**config.mk**
```make
export PLATFORM = asap7
export DESIGN_NAME = rr_decode_arbiter
export DESIGN_NICKNAME = d
export VERILOG_FILES = /design/src/rtl/rr_decode_arbiter.sv
export SDC_FILE = /design/constraint.sdc
export NUM_CORES = 1
export LEC_CHECK = 0
export BUFFER_PORTS_ARGS = -buffer_cell BUFx4_ASAP7_75t_R
export CAP_MARGIN = 10
export CORE_ASPECT_RATIO = 1.4
export CORE_MARGIN = 2
export CORE_UTILIZATION = 50
export CORNER = BC
export CTS_CLUSTER_SIZE = 12
export DETAILED_ROUTE_END_ITERATION = 10
export PLACE_DENSITY_LB_ADDON = 0.3
export SLEW_MARGIN = 40
export SYNTH_ARGS = -nofsm -noshare
export SYNTH_HDL_FRONTEND = slang
export SYNTH_SLANG_ARGS = --single-unit
```
**constraint.sdc**
```tcl
# times in ps, capacitances in fF
create_clock -name clk -period 200 [get_ports clk]
set_input_delay 40 -clock clk [delete_from_list [all_inputs] [get_ports clk]]
set_output_delay 40 -clock clk [all_outputs]
set_load 2 [all_outputs]
```
**src/rtl/rr_decode_arbiter.sv**
```systemverilog
// Four-requester round-robin arbiter driving a 2-to-4 decoder. The grant index,
// grant-valid and decoded one-hot grant are all registered; a hold counter caps tenure.
module rr_decode_arbiter #(
  parameter int unsigned MAX_HOLD = 8,
  parameter int unsigned CNT_W    = 8
) (
  input  logic       clk,
  input  logic       rst_n,
  input  logic       en,
  input  logic [3:0] req,
  input  logic       done,
  output logic [1:0] gnt_idx,
  output logic       gnt_valid,
  output logic [3:0] gnt
);

  typedef enum logic {
    IDLE  = 1'b0,
    GRANT = 1'b1
  } state_e;

  state_e           state_q;
  logic [1:0]       ptr_q;
  logic [1:0]       gnt_idx_q;
  logic             gnt_valid_q;
  logic [3:0]       gnt_q;
  logic [CNT_W-1:0] hold_cnt_q;

  logic [1:0] holder;
  logic [3:0] holder_mask;
  logic       lost_req;
  logic       timeout;
  logic       rel_hit;
  logic [3:0] cand;
  logic [1:0] idle_pick_d;
  logic [1:0] hand_pick_d;

  // First set bit of v scanning start, start+1, ... with modulo-4 wrap.
  function automatic logic [1:0] arb(input logic [3:0] v, input logic [1:0] start);
    logic [1:0] idx;
    logic [1:0] pick;
    pick = start;
    for (int k = 3; k >= 0; k--) begin
      idx = start + 2'(k);
      if (v[idx]) pick = idx;
    end
    return pick;
  endfunction

  function automatic logic [3:0] decode(input logic [1:0] idx);
    return 4'b0001 << idx;
  endfunction

  // NOTE: every signal assigned here gets a value on every path, so no latch is inferred.
  always_comb begin
    holder      = gnt_idx_q;
    holder_mask = decode(holder);
    lost_req    = ~|(req & holder_mask);
    timeout     = (hold_cnt_q == CNT_W'(MAX_HOLD));
    rel_hit     = !en || done || lost_req || timeout;
    // A finished or withdrawn holder is excluded; a timed-out one only drops to lowest priority.
    cand        = (done || lost_req) ? (req & ~holder_mask) : req;
    idle_pick_d = arb(req, ptr_q);
    hand_pick_d = arb(cand, holder + 2'd1);
  end

  // NOTE: state updates use non-blocking assignments so every register samples pre-edge values.
  always_ff @(posedge clk or negedge rst_n) begin
    if (!rst_n) begin
      state_q     <= IDLE;
      ptr_q       <= 2'd0;
      gnt_idx_q   <= 2'd0;
      gnt_valid_q <= 1'b0;
      gnt_q       <= 4'b0000;
      hold_cnt_q  <= '0;
    end else begin
      case (state_q)
        IDLE: begin
          if (en && |req) begin
            gnt_idx_q   <= idle_pick_d;
            gnt_q       <= decode(idle_pick_d);
            gnt_valid_q <= 1'b1;
            hold_cnt_q  <= CNT_W'(1);
            state_q     <= GRANT;
          end
        end
        GRANT: begin
          if (rel_hit) begin
            ptr_q <= holder + 2'd1;
            if (en && |cand) begin
              gnt_idx_q  <= hand_pick_d;
              gnt_q      <= decode(hand_pick_d);
              hold_cnt_q <= CNT_W'(1);
            end else begin
              gnt_valid_q <= 1'b0;
              gnt_q       <= 4'b0000;
              state_q     <= IDLE;
            end
          end else begin
            hold_cnt_q <= hold_cnt_q + CNT_W'(1);
          end
        end
        default: state_q <= IDLE;
      endcase
    end
  end

  assign gnt_idx   = gnt_idx_q;
  assign gnt_valid = gnt_valid_q;
  assign gnt       = gnt_q;

endmodule
```
==> summary.md, run 1 <==
| Metric | Value |
|---|---|
| P_leak | `17.62 nW` |
| Crit-path slowest cell | `DFFASRHQNx1` |
| DIE WIDTH | `9.384 um` |
| Main combinational cell family by area after synthesis | `compound AO/OA/AOI/OAI gates` |
| XOR/XNOR Fraction of Synth Area | `under 10%` |
| Arr. time, crit path | `252 ps` |
| Root Driver | `BUFx2` |
| Setup TNS | `-327.9 ps` |
| Die height | `around 12 um` |
| Post-synthesis simple-gate area fraction | `26.01%` |
| Type of the worst setup path | `flip-flop to flip-flop` |
| Synth unique cells | `36` |
| Mapped Cells | `between 150 and 200` |
| Drt first-iter violations | `36` |
| Mean Syn Cell Area | `0.1268 um2` |
| Worst skew pair latency | `33 ps` |
| PnR worst setup slack | `-31.50 ps` |
| Layout area overhead | `46.05%` |
| Rows | `27` |
| Largest stage delay, worst path | `52 ps` |
| Placed inst area | `27.83 um2` |
| Final ANT Viol Nets | `0` |
| Clk_skew | `3.037 ps` |
| Routed via count | `1840` |
| Startpoint types | `flip-flop` |
| Adder-cell share of the synthesized area | `0%` |
| N_diodes | `0` |
| Largest buffer count on any clock path | `2` |
| Port Buffer Count | `14` |
| Die area | `approximately 110 um2` |
| Crit-path max FO | `4` |
| Crit end category | `flip-flop` |
| Slew Limit Fails | `0` |
| TritonCTS Buffers | `3` |
| Ports | `15` |
| M2 Wirelength | `156 um` |
| Final Cell Area | `slightly below 30 um2` |
| Wire per inst | `roughly 1.7 um` |
| Starting Density | `52.61%` |
| Max VDD drop | `14.51 mV` |
| H-tree depth | `1` |
| First-pass GRT wire length | `between 800 and 900 um` |
| Crit path time final | `between 200 and 250 ps` |
| Synth async-reset ratio | `100.0%` |
| DRC viols | `0` |
| Final count of negative-setup-slack endpoints | `15` |
| WL final | `between 400 and 500 um` |
| Share of cells above drive strength 1 | `between 50% and 60%` |
| Core Area | `38.58 um2` |
| Worst-path cell chain | `BUFx3 -> AND2x4 -> AO21x1 -> AOI22x1 -> OA22x2 -> XNOR2x2 -> BUFx3 -> AOI211x1 -> AO221x2` |
| Final count of hold timing violations | `0` |
| RSZ-0062 raised after global routing | `true` |
| CTS Hold Buffers Added | `0` |
| Fmax | `~4.3 GHz` |
| Failing checks | `negative setup slack` |
| Power Total | `0.001109 W` |
| Mapped cell area | `20.30 um2` |
| Largest net degree at the start of global routing | `19` |
| Power Dens Cells | `37420 mW/mm2` |
| WHS | `8.505 ps` |
| Compound-cell area share of the yosys netlist | `28.16%` |
| M3 WL post-DR | `298 um` |
| Pre-antenna DRT Iters | `4` |
| Top FF cell, synth | `DFFASRHQNx1` |
| Number of max-cap violations | `0` |
| TritonCTS Sinks | `18` |
| Clock transition at path regs | `22 ps` |
| Pin slew with the least headroom to its limit | `36.24 ps` |
| Seq/Total Area, Yosys | `between 30% and 40%` |
| Crit-path most repeated cell | `BUFx3` |
| Synth Register Bits | `18` |
| GRT overflow | `0` |
| Detailed placement HPWL | `about 390 um` |
| Placer Congestion | `0.5545` |
| Tcrit/Tclk final | `115.7%` |
| Gr usage total | `roughly 5.7%` |
| Worst Path Required | `between 200 and 250 ps` |
| CTS tree | `built` |
| Relative max-transition margin | `88.67%` |
| Non-Filler Instances | `between 200 and 300` |
| Fin nets | `254` |
| Synth Warn # | `1` |
| HP Class | `primary input to async pin` |
| Routed vias/inst | `6.174` |
| Vias in the first global route | `1834` |
| Status | `finished, violations left` |
| Placed insts | `286` |
| M4 Wirelength | `33 um` |
[worst max-delay path, delay by kind of cell, from the launching register on]
kind | cells | cell delay [ps]
xor+xnor | 1 | 27
simple gates | 1 | 15
flops | 1 | 52
compound gates | 5 | 89
buf+inv | 2 | 36
[per-layer routing]
| metal | up-vias | part of all wire (%) | global-route usage, % |
|---|---|---|---|
| M7 | - | 0 | 0 |
| M6 | 0 | 0 | 0 |
| M5 | 0 | 1.8 | 1.103 |
| M4 | 11 | 6.6 | 1.049 |
| M3 | 104 | 60 | 14.60 |
| M2 | 1015 | 31 | 9.987 |
| M1 | 710 | - | - |
[placed cells by master, fill, tap and decap left out, types with 2 or more instances in the layout]
cell type	synthesis	final
AND2x2	10	9
AND4x1	3	3
AND2x4	1	2
BUFx6f	1	7
INVx2	5	5
AO221x1	2	2
AO22x1	2	2
OA21x2	9	9
BUFx2	2	3
AO221x2	3	3
AND3x1	11	11
XNOR2x2	2	2
XOR2x2	2	2
AOI21x1	3	3
AO32x1	2	2
INVx4	0	2
NAND2x1	6	5
AO21x1	16	15
NOR2x1	4	3
BUFx3	2	49
OA211x2	4	4
TIEHIx1	1	18
OAI21x1	6	6
INVx1	17	15
OR4x1	2	2
BUFx4	0	14
NAND2x2	2	3
DFFASRHQNx1	18	18
OR2x2	5	4
OR3x1	11	10
[Yosys cell counts, types with 5 or more instances]
| cell | count | area (um2) |
|---|---|---|
| OAI21x1 | 6 | 0.6998 |
| DFFASRHQNx1 | 18 | 6.823 |
| INVx2 | 5 | 0.2916 |
| OR2x2 | 5 | 0.4374 |
| OA21x2 | 9 | 0.9185 |
| AND3x1 | 11 | 0.9623 |
| NAND2x1 | 6 | 0.5249 |
| OR3x1 | 11 | 0.9623 |
| AO21x1 | 16 | 1.400 |
| AND2x2 | 10 | 0.8748 |
| INVx1 | 17 | 0.7436 |
[state kept, by name (all words and copies together), names as in the netlist]
register / count
gnt_idx: 2
state_q: 1
hold_cnt_q: 8
ptr_q: 2
gnt_valid: 1
gnt: 4
[layout make-up]
| class | count | area (um2) |
|---|---|---|
| tie cells | 18 | 0.7873 |
| fillers | 186 | 8.938 |
| repair buffers | 70 | 6.736 |
| clock buffers | 3 | 0.2187 |
| well taps | 54 | 1.575 |
| multi-input cells | 113 | 12.38 |
| flip-flops and latches | 18 | 6.823 |
| inverters | 22 | 1.123 |
[logic make-up (layout without fill, tap and decap cells)]
kind of cell / after synthesis / in the layout
buffers and inverters: 28 / 95
xor gates and xnor gates: 5 / 5
other: 1 / 18
AOI/OAI and AO/OA: 51 / 51
DFF: 18 / 18
and+or+nand+nor: 57 / 57
[worst paths after layout]
kind / start / end / slack, ps / cells after the start
setup reg to reg: gnt_idx[1] / gnt[2] / -31 / 9
max in group asynchronous: rst_n / gnt_idx[1] / 179 / 1
setup / recovery: gnt_idx[1] / gnt[2] / -31 / 9
min in group clk: en / gnt_valid / 41 / 3
hold / removal: rst_n / hold_cnt_q[5] / 9 / 1
hold reg to reg: gnt_valid / gnt_valid / 49 / 2
[repair_timing]
item / 4_1_cts / 5_1_grt
pin swaps: 14 / 13
endpoints found under the setup margin: 15 / 18
gates resized for setup: 11 / 6
setup buffers: 9 / 2
cloned: 0 / 0
[power breakdown]
group | switching, W | internal [W]
sequential | 0.0000360 | 0.000176
clock | 0.0000395 | 0.0000205
combinational | 0.000364 | 0.000473
[metrics by stage]
| stage | worst slack, ps | utilization, % |
|---|---|---|
| global route | -38.10 | 76.83 |
| detailed placement | -29.52 | 72.15 |
| global placement | -24.52 | 72.15 |
| finish | -31.50 | 76.83 |
| floorplan | -23.40 | - |
| CTS | -31.26 | 76.04 |
(Power assumes the default switching activity.)
==> inputs of run 2 (changes only) <==
Settings changed: SKIP_LAST_GASP from default to 1.
==> run 2 against run 1 <==
Compared with the run above:
- the run still ends with negative setup slack unresolved
- global-route usage unchanged
- final cell count unchanged
- clock skew unchanged
- total power unchanged
- critical path type unchanged
- largest cell class unchanged
==> summary.md, run 2 (synthesis results as in run 1) <==
| Metric | Value |
|---|---|
| First-pass GRT wire length | `827 um (unchanged)` |
| Max VDD drop | `14.51 mV (unchanged)` |
| Power Dens Cells | `37420 mW/mm2 (unchanged)` |
| WL final | `498 um (unchanged)` |
| Layout area overhead | `46.05% (unchanged)` |
| Slew Limit Fails | `0 (unchanged)` |
| Most frequent cells in the layout | `49 x BUFx3, 18 x DFFASRHQNx1, 18 x TIEHIx1` |
| Arr. time, crit path | `252 ps (about the same)` |
| Port Buffer Count | `14 (unchanged)` |
| Ports | `15 (unchanged)` |
| Fillers | `186 (unchanged)` |
| Clk_skew | `3.037 ps (unchanged)` |
| Gr usage total | `5.697% (unchanged)` |
| M3 WL post-DR | `298 um (unchanged)` |
| Fin nets | `254 (unchanged)` |
| Wire per inst | `1.671 um (unchanged)` |
| CTS tree | `built` |
| HP Class | `primary input to async pin` |
| DIE WIDTH | `9.384 um (unchanged)` |
| Placed inst area | `27.83 um2 (unchanged)` |
| Final ANT Viol Nets | `0 (unchanged)` |
| P_leak | `17.62 nW (unchanged)` |
| DRC viols | `0 (unchanged)` |
| Fmax | `4.320 GHz (unchanged)` |
| M4 Wirelength | `33 um (unchanged)` |
| Startpoint types | `flip-flop` |
| Relative max-transition margin | `88.67% (unchanged)` |
| Final count of hold timing violations | `0 (unchanged)` |
| Setup TNS | `-327.9 ps (unchanged)` |
| CTS Hold Buffers Added | `0 (unchanged)` |
| Core Area | `38.58 um2 (unchanged)` |
| H-tree depth | `1 (unchanged)` |
| M2 Wirelength | `156 um (unchanged)` |
| Crit-path max FO | `4 (unchanged)` |
| Status | `finished, violations left` |
| Pre-antenna DRT Iters | `4 (unchanged)` |
| PnR worst setup slack | `-31.50 ps (unchanged)` |
| Most common cell after layout, fill and taps aside | `BUFx3` |
| Tcrit/Tclk final | `115.7% (unchanged)` |
| Worst Path Required | `221 ps (about the same)` |
| Pin slew with the least headroom to its limit | `36.24 ps (unchanged)` |
| Root Driver | `BUFx2` |
| Clock transition at path regs | `22 ps (about the same)` |
| Multi-input logic area | `12.38 um2 (unchanged)` |
| Max reg flops | `8 (unchanged)` |
| Drt first-iter violations | `36 (unchanged)` |
| RSZ-0062 raised after global routing | `true` |
| TritonCTS Buffers | `3 (unchanged)` |
| Die height | `11.54 um (unchanged)` |
| TritonCTS Sinks | `18 (unchanged)` |
| Die area | `108.3 um2 (unchanged)` |
| Failing checks | `negative setup slack` |
| Largest buffer count on any clock path | `2 (unchanged)` |
| Rows | `27 (unchanged)` |
| Routed via count | `1840 (unchanged)` |
| N_diodes | `0 (unchanged)` |
| Final Cell Area | `29.64 um2 (unchanged)` |
| Final count of negative-setup-slack endpoints | `15 (unchanged)` |
| Vias in the first global route | `1834 (unchanged)` |
| Routed vias/inst | `6.174 (unchanged)` |
| Crit path time final | `231.5 ps (unchanged)` |
| Type of the worst setup path | `flip-flop to flip-flop` |
| Worst skew pair latency | `33 ps (about the same)` |
| Starting Density | `52.61% (unchanged)` |
| Largest register by flop count | `hold_cnt_q` |
| Placer Congestion | `0.5545 (unchanged)` |
| Share of cells above drive strength 1 | `51.23% (unchanged)` |
| Reg area | `6.823 um2 (unchanged)` |
| GRT overflow | `0 (unchanged)` |
| Crit end category | `flip-flop` |
| Detailed placement HPWL | `388.2 um (unchanged)` |
| Number of max-cap violations | `0 (unchanged)` |
| Largest net degree at the start of global routing | `19 (unchanged)` |
==> run 2: worst max-delay path, cell delays in order (launching register included) <==
cell and delay, ps:
DFFASRHQNx1 52, BUFx3 21, AND2x4 15, AO21x1 17
AOI22x1 16, OA22x2 20, XNOR2x2 27, BUFx3 14
AOI211x1 12, AO221x2 25
==> run 2: worst paths after layout <==
| kind | start | endpoint | slack [ps] | cells past startpoint |
|---|---|---|---|---|
| min in group clk | en | gnt_valid | 41 | 3 |
| max in group asynchronous | rst_n | gnt_idx[1] | 179 | 1 |
| max | gnt_idx[1] | gnt[2] | -31 | 9 |
| min | rst_n | hold_cnt_q[5] | 9 | 1 |
| max reg2reg | gnt_idx[1] | gnt[2] | -31 | 9 |
| min reg2reg | gnt_valid | gnt_valid | 49 | 2 |
==> run 2: layout make-up <==
type                       instances  area share (%)
timing repair buffer              70           22.73
multi-input combinational        113           41.76
sequential                        18           23.02
tie                               18           2.656
clock buffer                       3          0.7378
inverter                          22           3.788
tap                               54           5.312
==> run 2: where the power goes <==
group / switching (W) / leakage, nW / internal [W]
logic: 0.000364 / 15.5 / 0.000473
registers: 0.0000360 / 1.99 / 0.000176
clock network: 0.0000395 / 0.130 / 0.0000205
==> run 2: metal layers <==
layer	GRT usage (%)	part of all wire (%)	vias up
M6	0	0	0
M1	-	-	710
M4	1.049	6.6	11
M3	14.60	60	104
M7	0	0	-
M2	9.987	31	1015
M5	1.103	1.8	0
==> run 2: repair_timing <==
| item | CTS | global route |
|---|---|---|
| pin swaps | 14 | 13 |
| endpoints found under the setup margin | 15 | 18 |
| setup buffers | 9 | 2 |
| resized for setup | 11 | 6 |
==> run 2: metrics by stage <==
step / cells / hold slack (ps) / power (W) / worst slack [ps] / utilization [%]
after global placement: 286 / 47.67 / 0.0009447 / -24.52 / 72.15
after detailed placement: 286 / 48.36 / 0.0009578 / -29.52 / 72.15
after CTS: 297 / 8.511 / 0.001082 / -31.26 / 76.04
after floorplan: 177 / 23.10 / 0.0007029 / -23.40 / -
final: 298 / 8.505 / 0.001109 / -31.50 / 76.83
after global routing: 298 / 8.098 / 0.001142 / -38.10 / 76.83
==> inputs of run 3 (changes only) <==
Settings changed: REMOVE_ABC_BUFFERS from default to 1.
==> run 3 against run 2 <==
Compared with the run above:
- the flow still finishes with violations (negative setup slack)
- setup slack better by 3.5 ps
- register-to-register slack improved by 3 ps
- global-route usage decreased by 0.64 points
- first-iteration DRC count down 50%
- clock skew grew 0.39 ps
==> summary.md, run 3 (synthesis results as in run 1) <==
| Metric | Value |
|---|---|
| PnR worst setup slack | `-28.03 ps (+3.467 ps)` |
| H-tree depth | `1 (unchanged)` |
| Crit end category | `flip-flop` |
| Failing checks | `negative setup slack` |
| N_diodes | `0 (unchanged)` |
| P_leak | `16.44 nW (-6.7%)` |
| Final Cell Area | `28.61 um2 (-3.5%)` |
| Largest stage delay, worst path | `60 ps (+7 ps)` |
| Largest register by flop count | `hold_cnt_q` |
| Status | `finished, violations left` |
| HP Class | `primary input to async pin` |
| Fin nets | `249 (-2.0%)` |
| Worst skew pair latency | `33 ps (about the same)` |
| Largest delay share family, worst path | `compound AO/OA/AOI/OAI gates` |
| DRC viols | `0 (unchanged)` |
| Die height | `11.54 um (unchanged)` |
| TritonCTS Sinks | `18 (unchanged)` |
| Final ANT Viol Nets | `0 (unchanged)` |
| Utilization after layout | `74.15% (-2.7 points)` |
| Clk_skew | `3.422 ps (+0.3855 ps)` |
| M2 Wirelength | `149 um (-4.5%)` |
| Pre-CTS WS | `-29.53 ps (-0.01200 ps)` |
| Final count of negative-setup-slack endpoints | `14 (-1)` |
| Tcrit/Tclk final | `114.0% (-1.7 points)` |
| Root Driver | `BUFx2` |
| Routed via count | `1778 (-3.4%)` |
| TritonCTS Buffers | `3 (unchanged)` |
| Pre-antenna DRT Iters | `4 (unchanged)` |
| Wire per inst | `1.543 um (-7.7%)` |
| Gr usage total | `5.060% (-0.64 points)` |
| Crit-path slowest cell | `DFFASRHQNx1` |
| Die area | `108.3 um2 (unchanged)` |
| Detailed placement HPWL | `371.7 um (-4.3%)` |
| Largest net degree at the start of global routing | `19 (unchanged)` |
| Number of max-cap violations | `0 (unchanged)` |
| Largest buffer count on any clock path | `2 (unchanged)` |
| Relative max-transition margin | `86.33% (-2.3 points)` |
| WL final | `452 um (-9.2%)` |
| Rows | `27 (unchanged)` |
| Worst Path Required | `221 ps (about the same)` |
| Pin slew with the least headroom to its limit | `43.74 ps (+7.498 ps)` |
| Max VDD drop | `15.82 mV (+9.0%)` |
| Core Area | `38.58 um2 (unchanged)` |
| First-pass GRT wire length | `740 um (-11%)` |
| Vias in the first global route | `1658 (-9.6%)` |
| Type of the worst setup path | `flip-flop to flip-flop` |
| CP bufs+invs | `1 (-1)` |
| Power Total | `0.001047 W (-5.6%)` |
| Slew Limit Fails | `0 (unchanged)` |
| GRT overflow | `0 (unchanged)` |
| Startpoint types | `flip-flop` |
| Max reg flops | `8 (unchanged)` |
| Fmax | `4.385 GHz (+1.5%)` |
| Crit path time final | `228.0 ps (-3.467 ps)` |
| Most frequent cells in the layout | `48 x BUFx3, 18 x DFFASRHQNx1, 18 x TIEHIx1` |
| Placed insts | `283 (-1.0%)` |
| Port Buffer Count | `14 (unchanged)` |
| DIE WIDTH | `9.384 um (unchanged)` |
| Crit-path max FO | `6 (+2)` |
| Final count of hold timing violations | `0 (unchanged)` |
| Starting Density | `52.61% (unchanged)` |
| Worst-path cell chain | `AND2x2 -> AO21x1 -> AOI22x1 -> OA22x2 -> XNOR2x2 -> BUFx3 -> AOI211x1 -> AO221x2` |
| Routed vias/inst | `6.068 (-1.7%)` |
| Placed inst area | `27.37 um2 (-1.7%)` |
| Clock transition at path regs | `22 ps (about the same)` |
| Drt first-iter violations | `18 (-50%)` |
| Most common cell after layout, fill and taps aside | `BUFx3` |
| M3 WL post-DR | `265 um (-11%)` |
| Non-Filler Instances | `293 (-1.7%)` |
| Ports | `15 (unchanged)` |
| M4 Wirelength | `25 um (-24%)` |
| Share of cells above drive strength 1 | `48.95% (-2.3 points)` |
| RSZ-0062 raised after global routing | `true` |
| Arr. time, crit path | `249 ps (-4 ps)` |
| Placer Congestion | `0.5210 (-6.0%)` |
| Power Dens Cells | `36600 mW/mm2 (-2.2%)` |
| Layout area overhead | `40.95%` |
| CTS tree | `built` |
-- run 3: changes by cell type in the layout (fill, tap and decap cells not counted), sizes merged --
| cell | previous run | this run |
|---|---|---|
| BUF | 73 | 68 |
-- run 3: final timing paths --
| check | from | to | slack [ps] | depth (start not counted) |
|---|---|---|---|---|
| min reg2reg | gnt_valid | gnt_valid | 48 | 2 |
| max reg2reg | gnt_idx[1] | gnt[2] | -28 | 8 |
| min in group clk | en | gnt_valid | 42 | 3 |
| max in group asynchronous | rst_n | gnt_idx[1] | 177 | 1 |
| max | gnt_idx[1] | gnt[2] | -28 | 8 |
| min | rst_n | gnt[3] | 7 | 1 |
-- run 3: repair_timing --
item	in CTS	in global routing
setup buffers	5	2
setup endpoints to repair	17	18
resized for setup	8	2
pin swaps	15	7
hold buffers	0	0
-- run 3: metrics by stage --
| step | hold slack, ps | TNS [ps] |
|---|---|---|
| after floorplan | 23.10 | -356.2 |
| after global placement | 47.74 | -276.9 |
| after detailed placement | 48.14 | -310.5 |
| after CTS | 8.455 | -320.7 |
| after global routing | 6.618 | -371.5 |
| final | 7.156 | -312.4 |
-- run 3: area by class of cell --
| type | count | area (um2) |
|---|---|---|
| timing repair buffer | 65 | 6.080 |
| tie | 18 | 0.7873 |
| clock buffer | 3 | 0.2187 |
| fill | 190 | 9.973 |
| multi-input combinational | 113 | 12.04 |
| tap | 54 | 1.575 |
| inverter | 22 | 1.079 |
| sequential | 18 | 6.823 |
-- run 3: routing by layer --
metal / up-vias / GRT usage [%] / part of all wire [%]
M1: 701 / - / -
M6: 0 / 0 / 0
M7: - / 0 / 0
M5: 0 / 1.214 / 2.4
M3: 83 / 12.35 / 59
M4: 11 / 1.012 / 5.5
M2: 983 / 9.335 / 33
-- run 3: worst reg2reg max path, stage delays in order, from the launching register on --
cell	delay (ps)
DFFASRHQNx1	60
AND2x2	25
AO21x1	20
AOI22x1	17
OA22x2	19
XNOR2x2	26
BUFx3	15
AOI211x1	12
AO221x2	25
-- run 3: report_power, final --
group           total, W  switching, W  leakage [nW]  internal, W
registers       0.000219     0.0000431          1.99     0.000176
clock network  0.0000595     0.0000390         0.130    0.0000205
logic           0.000768      0.000334          14.3     0.000435
